File: config.mk
export PLATFORM = asap7
export DESIGN_NAME = mem_word_ctrl_flat
export DESIGN_NICKNAME = d
export VERILOG_FILES = /design/src/rtl/mem_ctrl_pkg.sv /design/src/rtl/mem_word_ctrl_if.sv /design/src/rtl/mem_word_ctrl.sv /design/src/flat_wrapper.sv
export SDC_FILE = /design/constraint.sdc
export NUM_CORES = 1
export LEC_CHECK = 0
export BUFFER_PORTS_ARGS = -buffer_cell BUFx2_ASAP7_75t_R
export CAP_MARGIN = 20
export CORE_UTILIZATION = 50
export CORNER = WC
export DETAILED_ROUTE_END_ITERATION = 10
export PLACE_DENSITY = 0.78
export SETUP_SLACK_MARGIN = 5.0
export SYNTH_ARGS = -nofsm -noshare
export SYNTH_HDL_FRONTEND = slang
export SYNTH_SLANG_ARGS = --single-unit
export TNS_END_PERCENT = 5
File: constraint.sdc
# times in ps, capacitances in fF
create_clock -name clk -period 1400 [get_ports clk]
set_input_delay 0 -clock clk [delete_from_list [all_inputs] [get_ports clk]]
set_output_delay 0 -clock clk [all_outputs]
set_load 2 [all_outputs]
File: src/rtl/mem_ctrl_pkg.sv
// mem_ctrl_pkg: shared types and constants for the word/byte memory controller.
//   state_e      controller sequencing states
//   SIZE_BYTE/SIZE_WORD  encodings of the request size bit
//   READ_LAT_DEF default ram read latency
package mem_ctrl_pkg;

  typedef enum logic [2:0] {
    IDLE, WR_LO, WR_HI, RD_LO, WAIT_LO, RD_HI, WAIT_HI, RSP
  } state_e;

  localparam logic SIZE_BYTE    = 1'b0;
  localparam logic SIZE_WORD    = 1'b1;
  localparam int   READ_LAT_DEF = 1;

endpackage

File: src/rtl/mem_word_ctrl_if.sv
// mem_word_ctrl_if: request/response handshake bundle of the memory controller.
//   req_*  : request from master (valid/ready, we, size, byte address, store data)
//   rsp_*  : response to master (valid/ready, load data)
//   master : requester side, slave : controller side
interface mem_word_ctrl_if #(
  parameter int ADDR_W = 16,
  parameter int DATA_W = 8
) ();
  logic                req_valid;
  logic                req_ready;
  logic                req_we;
  logic                req_size;
  logic [ADDR_W-1:0]   req_addr;
  logic [2*DATA_W-1:0] req_wdata;
  logic                rsp_valid;
  logic                rsp_ready;
  logic [2*DATA_W-1:0] rsp_rdata;

  modport master (
    output req_valid, req_we, req_size, req_addr, req_wdata, rsp_ready,
    input  req_ready, rsp_valid, rsp_rdata
  );

  modport slave (
    input  req_valid, req_we, req_size, req_addr, req_wdata, rsp_ready,
    output req_ready, rsp_valid, rsp_rdata
  );
endinterface

File: src/rtl/mem_word_ctrl.sv
// mem_word_ctrl: splits byte / 16-bit little-endian word loads and stores into
// one or two single-byte accesses on a byte-wide ram, returns completion on a
// response handshake.
//   clk, rst_n   clock, asynchronous active-low reset
//   bus          request/response handshake (slave side)
//   ram_address  ram byte address        (registered)
//   ram_datain   ram write data          (registered)
//   ram_wen      ram write strobe        (registered)
//   ram_ren      ram read strobe         (registered)
//   ram_q        ram read data, valid READ_LAT cycles after ram_ren is sampled
module mem_word_ctrl
  import mem_ctrl_pkg::*;
#(
  parameter int ADDR_W   = 16,
  parameter int DATA_W   = 8,
  parameter int READ_LAT = READ_LAT_DEF
) (
  input  logic              clk,
  input  logic              rst_n,
  mem_word_ctrl_if.slave    bus,
  output logic [ADDR_W-1:0] ram_address,
  output logic [DATA_W-1:0] ram_datain,
  output logic              ram_wen,
  output logic              ram_ren,
  input  logic [DATA_W-1:0] ram_q
);

  localparam int CNT_W = $clog2(READ_LAT + 1);
  localparam logic [CNT_W-1:0] CNT_LAST = CNT_W'(READ_LAT - 1);

  state_e              state_q, state_d;
  logic                size_q;
  logic [ADDR_W-1:0]   addr_q;
  logic [DATA_W-1:0]   wdata_hi_q;
  logic [CNT_W-1:0]    wcnt_q, wcnt_d;
  logic [2*DATA_W-1:0] rdata_q, rdata_d;
  logic                rsp_valid_q, rsp_valid_d;
  logic [ADDR_W-1:0]   ram_address_q, ram_address_d;
  logic [DATA_W-1:0]   ram_datain_q, ram_datain_d;
  logic                ram_wen_q, ram_wen_d;
  logic                ram_ren_q, ram_ren_d;
  logic                accept, wait_done;

  assign accept    = bus.req_valid && (state_q == IDLE);
  assign wait_done = (wcnt_q == CNT_LAST);

  // State register
  always_ff @(posedge clk or negedge rst_n) begin
    if (!rst_n) state_q <= IDLE;
    else        state_q <= state_d;
  end

  // Next state. Load/store direction is carried by the state itself, so only
  // size, address and the high store byte need latching.
  always_comb begin
    state_d = state_q;
    case (state_q)
      IDLE:    if (bus.req_valid) state_d = bus.req_we ? WR_LO : RD_LO;
      WR_LO:   state_d = (size_q == SIZE_WORD) ? WR_HI : RSP;
      WR_HI:   state_d = RSP;
      RD_LO:   state_d = WAIT_LO;
      WAIT_LO: if (wait_done) state_d = (size_q == SIZE_WORD) ? RD_HI : RSP;
      RD_HI:   state_d = WAIT_HI;
      WAIT_HI: if (wait_done) state_d = RSP;
      RSP:     if (bus.rsp_ready) state_d = IDLE;
      default: state_d = IDLE;
    endcase
  end

  // Outputs are decoded from the next state and registered, so every ram
  // strobe and the response come straight from flops. LO accesses are only
  // entered from IDLE, hence they take the address/data from the live request.
  always_comb begin
    ram_address_d = ram_address_q;
    ram_datain_d  = ram_datain_q;
    ram_wen_d     = 1'b0;
    ram_ren_d     = 1'b0;
    wcnt_d        = wcnt_q;
    rdata_d       = rdata_q;
    case (state_d)
      WR_LO: begin
        ram_wen_d     = 1'b1;
        ram_address_d = bus.req_addr;
        ram_datain_d  = bus.req_wdata[DATA_W-1:0];
      end
      WR_HI: begin
        ram_wen_d     = 1'b1;
        ram_address_d = addr_q + ADDR_W'(1);
        ram_datain_d  = wdata_hi_q;
      end
      RD_LO: begin
        ram_ren_d     = 1'b1;
        ram_address_d = bus.req_addr;
      end
      RD_HI: begin
        ram_ren_d     = 1'b1;
        ram_address_d = addr_q + ADDR_W'(1);
      end
      default: ;
    endcase
    // Counter is zero on the first wait cycle; last wait cycle sees READ_LAT-1.
    if (state_q == RD_LO || state_q == RD_HI)        wcnt_d = '0;
    else if (state_q == WAIT_LO || state_q == WAIT_HI) wcnt_d = wcnt_q + CNT_W'(1);
    // Clearing on accept yields 0 for stores and a zero high byte for byte loads.
    if (accept) rdata_d = '0;
    if (state_q == WAIT_LO && wait_done) rdata_d[DATA_W-1:0] = ram_q;
    if (state_q == WAIT_HI && wait_done) rdata_d[2*DATA_W-1:DATA_W] = ram_q;
    rsp_valid_d = (state_d == RSP);
  end

  always_ff @(posedge clk or negedge rst_n) begin
    if (!rst_n) begin
      size_q        <= SIZE_BYTE;
      addr_q        <= '0;
      wdata_hi_q    <= '0;
      wcnt_q        <= '0;
      rdata_q       <= '0;
      rsp_valid_q   <= 1'b0;
      ram_address_q <= '0;
      ram_datain_q  <= '0;
      ram_wen_q     <= 1'b0;
      ram_ren_q     <= 1'b0;
    end else begin
      if (accept) begin
        size_q     <= bus.req_size;
        addr_q     <= bus.req_addr;
        wdata_hi_q <= bus.req_wdata[2*DATA_W-1:DATA_W];
      end
      wcnt_q        <= wcnt_d;
      rdata_q       <= rdata_d;
      rsp_valid_q   <= rsp_valid_d;
      ram_address_q <= ram_address_d;
      ram_datain_q  <= ram_datain_d;
      ram_wen_q     <= ram_wen_d;
      ram_ren_q     <= ram_ren_d;
    end
  end

  assign bus.req_ready = (state_q == IDLE);
  assign bus.rsp_valid = rsp_valid_q;
  assign bus.rsp_rdata = rdata_q;
  assign ram_address   = ram_address_q;
  assign ram_datain    = ram_datain_q;
  assign ram_wen       = ram_wen_q;
  assign ram_ren       = ram_ren_q;

endmodule

File: src/flat_wrapper.sv
// flat-port wrapper written by rule: the top's interface ports become plain ports
module mem_word_ctrl_flat import mem_ctrl_pkg::*;
#(
  parameter int ADDR_W   = 16,
  parameter int DATA_W   = 8,
  parameter int READ_LAT = READ_LAT_DEF
)
  (clk, rst_n, ram_address, ram_datain, ram_wen, ram_ren, ram_q, bus_req_valid, bus_req_we, bus_req_size, bus_req_addr, bus_req_wdata, bus_rsp_ready, bus_req_ready, bus_rsp_valid, bus_rsp_rdata);
  mem_word_ctrl_if #(.ADDR_W(ADDR_W), .DATA_W(DATA_W)) bus_i ();
  input  logic clk;
  input  logic rst_n;
  output logic [ADDR_W-1:0] ram_address;
  output logic [DATA_W-1:0] ram_datain;
  output logic ram_wen;
  output logic ram_ren;
  input  logic [DATA_W-1:0] ram_q;
  input wire logic [$bits(bus_i.req_valid)-1:0] bus_req_valid;
  input wire logic [$bits(bus_i.req_we)-1:0] bus_req_we;
  input wire logic [$bits(bus_i.req_size)-1:0] bus_req_size;
  input wire logic [$bits(bus_i.req_addr)-1:0] bus_req_addr;
  input wire logic [$bits(bus_i.req_wdata)-1:0] bus_req_wdata;
  input wire logic [$bits(bus_i.rsp_ready)-1:0] bus_rsp_ready;
  output wire logic [$bits(bus_i.req_ready)-1:0] bus_req_ready;
  output wire logic [$bits(bus_i.rsp_valid)-1:0] bus_rsp_valid;
  output wire logic [$bits(bus_i.rsp_rdata)-1:0] bus_rsp_rdata;
  assign bus_i.req_valid = bus_req_valid;
  assign bus_i.req_we = bus_req_we;
  assign bus_i.req_size = bus_req_size;
  assign bus_i.req_addr = bus_req_addr;
  assign bus_i.req_wdata = bus_req_wdata;
  assign bus_i.rsp_ready = bus_rsp_ready;
  assign bus_req_ready = bus_i.req_ready;
  assign bus_rsp_valid = bus_i.rsp_valid;
  assign bus_rsp_rdata = bus_i.rsp_rdata;
  mem_word_ctrl #(.ADDR_W(ADDR_W), .DATA_W(DATA_W), .READ_LAT(READ_LAT)) u_core (.clk(clk), .rst_n(rst_n), .bus(bus_i), .ram_address(ram_address), .ram_datain(ram_datain), .ram_wen(ram_wen), .ram_ren(ram_ren), .ram_q(ram_q));
endmodule
==> results.yml, run 1 <==
global_route:
  grt-ovfl-total: 0
  grt_max_degree: 39
  grt_pass1_vias: 4123
  track_usage_pct: 9.28
  grt_pass1_wl_um: 1830
sta:
  fmax_mhz: 1520
  tns_ps: 0
  period_share_pct: 47.1
  finalHoldViolCount: 0
  hold_ws_ps: 7.73
  worst_pin_slew_ps: 223
  skew_ps: 10.7
  setup_violations: 0
  slew_headroom_pct: 30.3
  finalCriticalPeriod_ps: 659
  rsz0062_at_grt: "false"
  slew_viol_final: 0
critical_path:
  crit_path_start_kind: "register"
  slowest_stage: "DFFASRHQNx1"
  critPathArrivalTime_ps: 731
  max_stage_delay_ps: 174
  worst_path_dominant_cell_family: "simple AND/OR/NAND/NOR gates"
  cp.required_ps: 1472
  startpoint: "u_core.state_q[1]"
  crit-reg2reg-launch: "u_core.state_q[1]"
  crit_buf_inv: 1
  crit_path_end_kind: "register"
  critical_path_class: "reg2reg"
  crit_chain: "AND3x1 -> AND2x2 -> OR4x1 -> OA21x2 -> AO221x1 -> BUFx2"
  rr_worst_depth: 6
  crit_cells: 6
  critPathMaxFanout: 17
status:
  outcome: "finished clean"
detailed_routing:
  wl_per_cell_um: 1.55
  drt_pass1_iterations: 4
  ant_nets: 0
  first_iter_violations: 100
  vias: 4474
  avgViaCountPerCell: 5.93
  drc: 0
  wirelength_um: 1170
clock_network:
  path_clk_slew_ps: 54
  tritoncts: "done"
  htreeDepth: 3
  cts_root_buffer: "BUFx2"
  cts_hold_buffers: 118
  postCtsSetupBuffers: 0
  clk_latency_ps: 100
  cts_made_buffers: 9
  clockBufferDepth: 2
  cts_sinks: 72
logic_synthesis:
  synthAdderAreaFrac_pct: 0
  seq_area_frac_synth_pct: 51.4
  syn_avg_cell_area_um2: 0.143
  synth_comb_area_leader: "compound AO/OA/AOI/OAI gates"
  ys_ff_latch: 72
  netlist_area_um2: 53.1
  synth-compound-area-share_pct: 18.4
  async_reset_ff_share_pct: 100
  postSynthCellCount: 372
  synthTopCellsByCount: "72 x DFFASRHQNx1, 56 x INVx1, 40 x AO21x1"
  yosys_warnings: 1
  yosys-top-cells-area: "DFFASRHQNx1 51%, AO21x1 6.6%, OA21x2 4.8%"
  synthDistinctLibCells: 25
  synth_most_common_cell: "DFFASRHQNx1"
  synth_top_cell_by_area: "DFFASRHQNx1"
  synth-simple-area-share_pct: 17.0
  synth_top_area_share_pct: 51.4
  synth-xor-area-share_pct: 2.77
  ys.flop_type: "DFFASRHQNx1"
final_layout:
  drive_above_1_share_pct: 46.9
  fillCellCount: 519
  multi_input_area_um2: 20.3
  synthToLayoutAreaGrowth_pct: 43.0
  fin_nets: 721
  antenna_cells: 0
  ff_latch_area_um2: 27.3
floorplanning:
  rows: 37
  core_um2: 102
  start_util_pct: 51.8
  ios: 90
  dieArea_um2: 151
  die_x_um: 12.3
  die_h_um: 12.3
power_and_ir_drop:
  ir_drop_uv: 1710
  power_uw: 289
  leakage_uw: 0.711
  p_per_area_nw_per_um2: 3800
place:
  routabilityCongestion: 0.535
  port_buffers: 89
  hpwl_um: 720
worst_hold_path:
  hp-class: "in2reg"
  hp-start: "bus_req_addr[2]"
  min_path_cells: 5
job:
  cap_violations: 0
[final timing paths]
path                                           end  slack, ps
setup / recovery              u_core.ram_datain[4]        741
hold reg to reg            u_core.bus.rsp_rdata[6]         98
min in group asynchronous   u_core.ram_address[14]         16
setup reg to reg              u_core.ram_datain[4]        741
max in group asynchronous         u_core.addr_q[6]       1302
hold / removal                    u_core.addr_q[2]          8
[metrics by stage]
step                util [%]  worst slack [ps]  instances  instance area, um2
finish                  74.1               741        754                75.9
global route            74.1               718        754                75.9
CTS                     70.6               747        705                72.3
detailed placement      60.6               775        571                62.1
global placement        60.6               791        571                62.1
floorplan                  -               899        443                56.2
[cell families after synthesis]
kind of cell / count (synthesis)
compound gates: 95
xor+xnor: 9
buf+inv: 94
flops: 72
other cells: 1
simple gates: 101
[power by group]
group | switching, uW | internal (uW)
clock network | 17.0 | 13.5
registers | 18.6 | 83.4
logic | 69.3 | 86.1
total | 105 | 183
[registers in the layout, summed over array words and instances (netlist names)]
name                  cells
u_core.ram_datain         8
u_core.wdata_hi_q         8
u_core.addr_q            16
u_core.wcnt_q             1
u_core.state_q            3
u_core.bus.rsp_rdata     16
u_core.ram_address       16
u_core.ram_ren            1
u_core.ram_wen            1
u_core.size_q             1
u_core.bus.rsp_valid      1
[layout by cell type, fill, tap and decap left out, types with 5 or more instances in the layout]
master       count
AO32x1          16
AO21x1          40
INVx1           56
AND2x2           6
OA21x2          25
NAND2x1         29
AND3x1          18
BUFx2          267
TIEHIx1         72
NOR2x1          28
AO221x1          8
XNOR2x2          5
DFFASRHQNx1     72
OR3x1            8
OR4x1            5
[worst register-to-register path, stage delays in order, from the launching register on]
cell and delay (ps):
DFFASRHQNx1 174, AND3x1 110, AND2x2 95, OR4x1 100, OA21x2 76, AO221x1 52
BUFx2 29
[cell type report]
type	instances	share of cell area (%)
Sequential cell	72	36.0
Clock inverter	3	0.326
Inverter	56	3.23
Tap cell	74	2.84
Multi-Input combinational cell	205	26.8
Tie cell	72	4.15
Timing Repair Buffer	259	25.0
Clock buffer	13	1.77
[layer usage]
metal	wire length [um]	vias to the layer above	part of all wire [%]	track usage (%)
M7	0	-	0	0
M2	392	2360	34	19.1
M3	596	297	51	19.2
M6	2	0	0.17	0
M1	-	1743	-	-
M5	52	2	4.5	3.79
M4	122	72	10	3.51
Power figures use the tool's default switching activity.
==> inputs of run 2 (changes only) <==
- PLACE_DENSITY: 0.78 -> 0.81
- clock period: 1400 -> 560 ps (I/O delays scaled with it)
==> results.yml, run 2 (synthesized netlist as in run 1, its figures left out) <==
global_route:
  track_usage_pct: 9.53
  grt_pass1_vias: 4328
  grt_pass1_wl_um: 1890
  grt_max_degree: 50
  grt-ovfl-total: 0
worst_hold_path:
  hp-class: "in2reg"
detailed_routing:
  drt_pass1_iterations: 4
  first_iter_violations: 227
  drc: 0
  wl_per_cell_um: 1.55
  wirelength_um: 1160
  vias: 4519
  ant_nets: 0
  avgViaCountPerCell: 6.03
sta:
  finalCriticalPeriod_ps: 534
  slew_viol_final: 0
  worst_pin_slew_ps: 202
  slew_headroom_pct: 36.8
  rsz0062_at_grt: "false"
  setup_violations: 0
  period_share_pct: 95.3
  fmax_mhz: 1870
  skew_ps: 7.90
  tns_ps: 0
  finalHoldViolCount: 0
clock_network:
  path_clk_slew_ps: 52
  cts_sinks: 72
  cts_made_buffers: 9
  cts_root_buffer: "BUFx2"
  clk_latency_ps: 96
  postCtsSetupBuffers: 0
  tritoncts: "done"
  htreeDepth: 3
  clockBufferDepth: 2
place:
  hpwl_um: 725
  place_area_um2: 62.8
  port_buffers: 89
  routabilityCongestion: 0.556
final_layout:
  fin_area_um2: 75.9
  layout_commonest_cell: "BUFx2"
  synthToLayoutAreaGrowth_pct: 42.9
  fillCellCount: 526
  multi_input_area_um2: 20.3
  antenna_cells: 0
  drive_above_1_share_pct: 46.7
  final_cell_mix: "260 x BUFx2, 72 x DFFASRHQNx1, 72 x TIEHIx1"
  ff_latch_area_um2: 27.3
  fin_nets: 718
power_and_ir_drop:
  ir_drop_uv: 4080
  leakage_uw: 0.717
  p_per_area_nw_per_um2: 9610
critical_path:
  critPathMaxFanout: 9
  crit_path_end_kind: "register"
  critPathArrivalTime_ps: 626
  critical_path_class: "reg2reg"
  cp.required_ps: 653
  crit_path_start_kind: "register"
floorplanning:
  die_x_um: 12.3
  die_h_um: 12.3
  core_um2: 102
  ios: 90
  dieArea_um2: 151
  rows: 37
  start_util_pct: 51.8
status:
  outcome: "finished clean"
job:
  cap_violations: 0
run 2: changes by cell type in the layout (fill, tap and decap cells not counted), sizes merged:
cell and delta:
BUF -2, INV -2
run 2: worst max-delay path, stage by stage (launching register included):
cell	delay (ps)
DFFASRHQNx1	137
AND3x1	53
OA21x2	34
OR3x1	63
OR4x2	103
OA21x2	59
AO221x1	50
BUFx2	30
run 2: final cells by class:
cell class                 instances  share of cell area [%]
clock inverter                     1                  0.0961
clock buffer                      14                    2.00
tap                               74                    2.84
inverter                          56                    3.23
timing repair buffer             256                    24.9
multi-input combinational        205                    26.8
tie                               72                    4.15
sequential                        72                    36.0
run 2: final timing paths:
path | startpoint | endpoint | slack (ps) | cells past startpoint
min in group asynchronous | rst_n | u_core.ram_address[14] | 18 | 6
worst min-delay path | bus_req_wdata[8] | u_core.wdata_hi_q[0] | 6 | 5
max in group asynchronous | rst_n | u_core.bus.rsp_rdata[9] | 475 | 6
worst max-delay path | u_core.state_q[0] | u_core.ram_datain[1] | 26 | 7
worst max register to register | u_core.state_q[0] | u_core.ram_datain[1] | 26 | 7
worst min register to register | u_core.bus.rsp_rdata[3] | u_core.bus.rsp_rdata[3] | 101 | 2
run 2: routing by layer:
layer / wire length [um] / vias up / GRT usage [%]
M1: - / 1736 / -
M3: 593 / 344 / 20.4
M7: 0 / - / 0
M2: 377 / 2363 / 19.5
M4: 137 / 76 / 3.48
M6: 0 / 0 / 0
M5: 52 / 0 / 3.22
run 2: per-stage QoR:
stage | std cells | power (uW) | util (%) | setup WS [ps] | hold slack [ps]
floorplan | 443 | 550 | - | 59.1 | -28.2
global placement | 580 | 593 | 61.3 | 54.4 | 36.2
detailed placement | 580 | 599 | 61.3 | 45.0 | 36.6
CTS | 716 | 719 | 71.6 | 12.1 | -55.5
global route | 750 | 760 | 74.0 | 13.3 | -0.725
finish | 750 | 729 | 74.0 | 26.4 | 6.28
run 2: where the power goes:
| part | internal, uW | switching [uW] | total [uW] |
|---|---|---|---|
| logic | 221 | 182 | 404 |
| registers | 208 | 40.1 | 249 |
| clock network | 36.8 | 39.6 | 76.4 |
| total | 467 | 262 | 729 |
run 2: what timing repair did:
item | in CTS | in global routing
hold endpoints to repair | 118 | 24
endpoints found under the setup margin | 0 | 8
hold buffers | 121 | 34
==> inputs of run 3 (changes only) <==
- CORE_UTILIZATION: 50 -> 35
- PLACE_DENSITY: 0.81 -> 0.62
==> results.yml, run 3 (synthesized netlist as in run 1, its figures left out) <==
clock_network:
  tritoncts: "done"
  cts_sinks: 72
  clockBufferDepth: 2
  htreeDepth: 3
  cts_root_buffer: "BUFx4"
  cts_made_buffers: 9
  path_clk_slew_ps: 34
  clk_latency_ps: 93
job:
  cap_violations: 0
global_route:
  grt_max_degree: 51
  grt_pass1_vias: 4279
  grt_pass1_wl_um: 1910
  track_usage_pct: 7.15
  grt-ovfl-total: 0
sta:
  finalHoldViolCount: 0
  period_share_pct: 94.2
  tns_ps: 0
  slew_viol_final: 0
  worst_pin_slew_ps: 130
  setup_violations: 0
  worst_slack_ps: 32.2
  fmax_mhz: 1890
  rsz0062_at_grt: "false"
  finalCriticalPeriod_ps: 528
  skew_ps: 6.67
  slew_headroom_pct: 59.4
detailed_routing:
  wl_per_cell_um: 1.54
  wirelength_um: 1170
  ant_nets: 0
  drc: 0
  drt_pass1_iterations: 3
  avgViaCountPerCell: 5.78
  first_iter_violations: 60
  vias: 4363
critical_path:
  cp.required_ps: 623
  critical_path_class: "reg2reg"
  critPathArrivalTime_ps: 591
  crit_path_start_kind: "register"
  critPathMaxFanout: 46
  crit_path_end_kind: "register"
floorplanning:
  ios: 90
  dieArea_um2: 205
  core_um2: 149
  die_x_um: 14.3
  start_util_pct: 35.6
  rows: 45
  die_h_um: 14.3
place:
  pre_cts_slack_ps: 43.3
  port_buffers: 89
  hpwl_um: 783
  dpl.cell_count: 599
  routabilityCongestion: 0.513
power_and_ir_drop:
  ir_drop_uv: 2270
  p_sw_share_pct: 36.3
  p_int_uw: 461
  power_uw: 724
  p_per_area_nw_per_um2: 9600
  combPwrFrac_pct: 56.0
  switchingPower_uw: 263
  leakage_uw: 0.705
  seqPwrFrac_pct: 34.2
  p_clk_share_pct: 9.8
status:
  outcome: "finished clean"
final_layout:
  fin_nets: 706
  postLayoutCoreUtil_pct: 50.6
  drive_above_1_share_pct: 45.7
  layout_commonest_cell: "BUFx2"
  antenna_cells: 0
  synthToLayoutAreaGrowth_pct: 42.0
  fin_cells: 755
  final_cell_mix: "239 x BUFx2, 72 x DFFASRHQNx1, 72 x TIEHIx1"
worst_hold_path:
  hp-class: "in2reg"
## run 3: cell types whose count changed in the layout (fill, tap and decap cells not counted), moves of 3 or more
| cell | change |
|---|---|
| BUFx10 | -3 |
| BUFx2 | -21 |
| INVx3 | +3 |
| BUFx4 | +9 |
## run 3: through the flow
stage / area, um2 / hold WS (ps)
finish: 75.4 / 3.38
global route: 75.4 / 2.48
CTS: 74.2 / -44.0
detailed placement: 63.6 / 36.8
global placement: 63.6 / 36.4
floorplan: 56.2 / -28.2
## run 3: worst max-delay path, stage by stage, from the launching register on
cell and delay, ps:
DFFASRHQNx1 124, AND3x1 55, BUFx2 52, AND2x2 42
BUFx5 78, AND2x2 68, AO221x1 49, BUFx2 28
## run 3: per-layer routing
metal / wire length [um] / GRT usage, % / vias up
M1: - / - / 1714
M2: 439 / 14.8 / 2373
M3: 579 / 14.5 / 206
M4: 86 / 2.47 / 70
M5: 59 / 3.19 / 0
M6: 0 / 0 / 0
M7: 0 / 0 / -
## run 3: repair_timing
item	CTS	global route
hold buffers	124	15
setup endpoints to repair	0	8
hold endpoints to repair	118	12
setup buffers	0	1
## run 3: power by group through the flow
| stage | logic [uW] | clock network, uW | registers (uW) |
|---|---|---|---|
| floorplan | 304 | 0 | 246 |
| global placement | 351 | 0 | 251 |
| detailed placement | 355 | 0 | 251 |
| CTS | 403 | 72.9 | 248 |
| global route | 428 | 76.5 | 252 |
| finish | 405 | 71.0 | 248 |
## run 3: cell type report
class | count | area, um2
fillers | 839 | 73.5
flip-flops and latches | 72 | 27.3
multi-input cells | 205 | 20.3
repair buffers | 244 | 18.1
tie cells | 72 | 3.15
well taps | 90 | 2.62
inverters | 56 | 2.45
clock buffers | 11 | 1.06
clock inverters | 5 | 0.394
## run 3: path summary, 6_finish.rpt
path / start / end / slack [ps] / cells past startpoint
hold reg to reg: u_core.bus.rsp_rdata[0] / u_core.bus.rsp_rdata[0] / 100 / 2
setup / recovery: u_core.state_q[0] / u_core.ram_datain[0] / 32 / 7
max in group asynchronous: rst_n / u_core.ram_wen / 503 / 5
min in group asynchronous: rst_n / u_core.bus.rsp_rdata[13] / 9 / 5
hold / removal: bus_req_we / u_core.state_q[1] / 3 / 4
setup reg to reg: u_core.state_q[0] / u_core.ram_datain[0] / 32 / 7
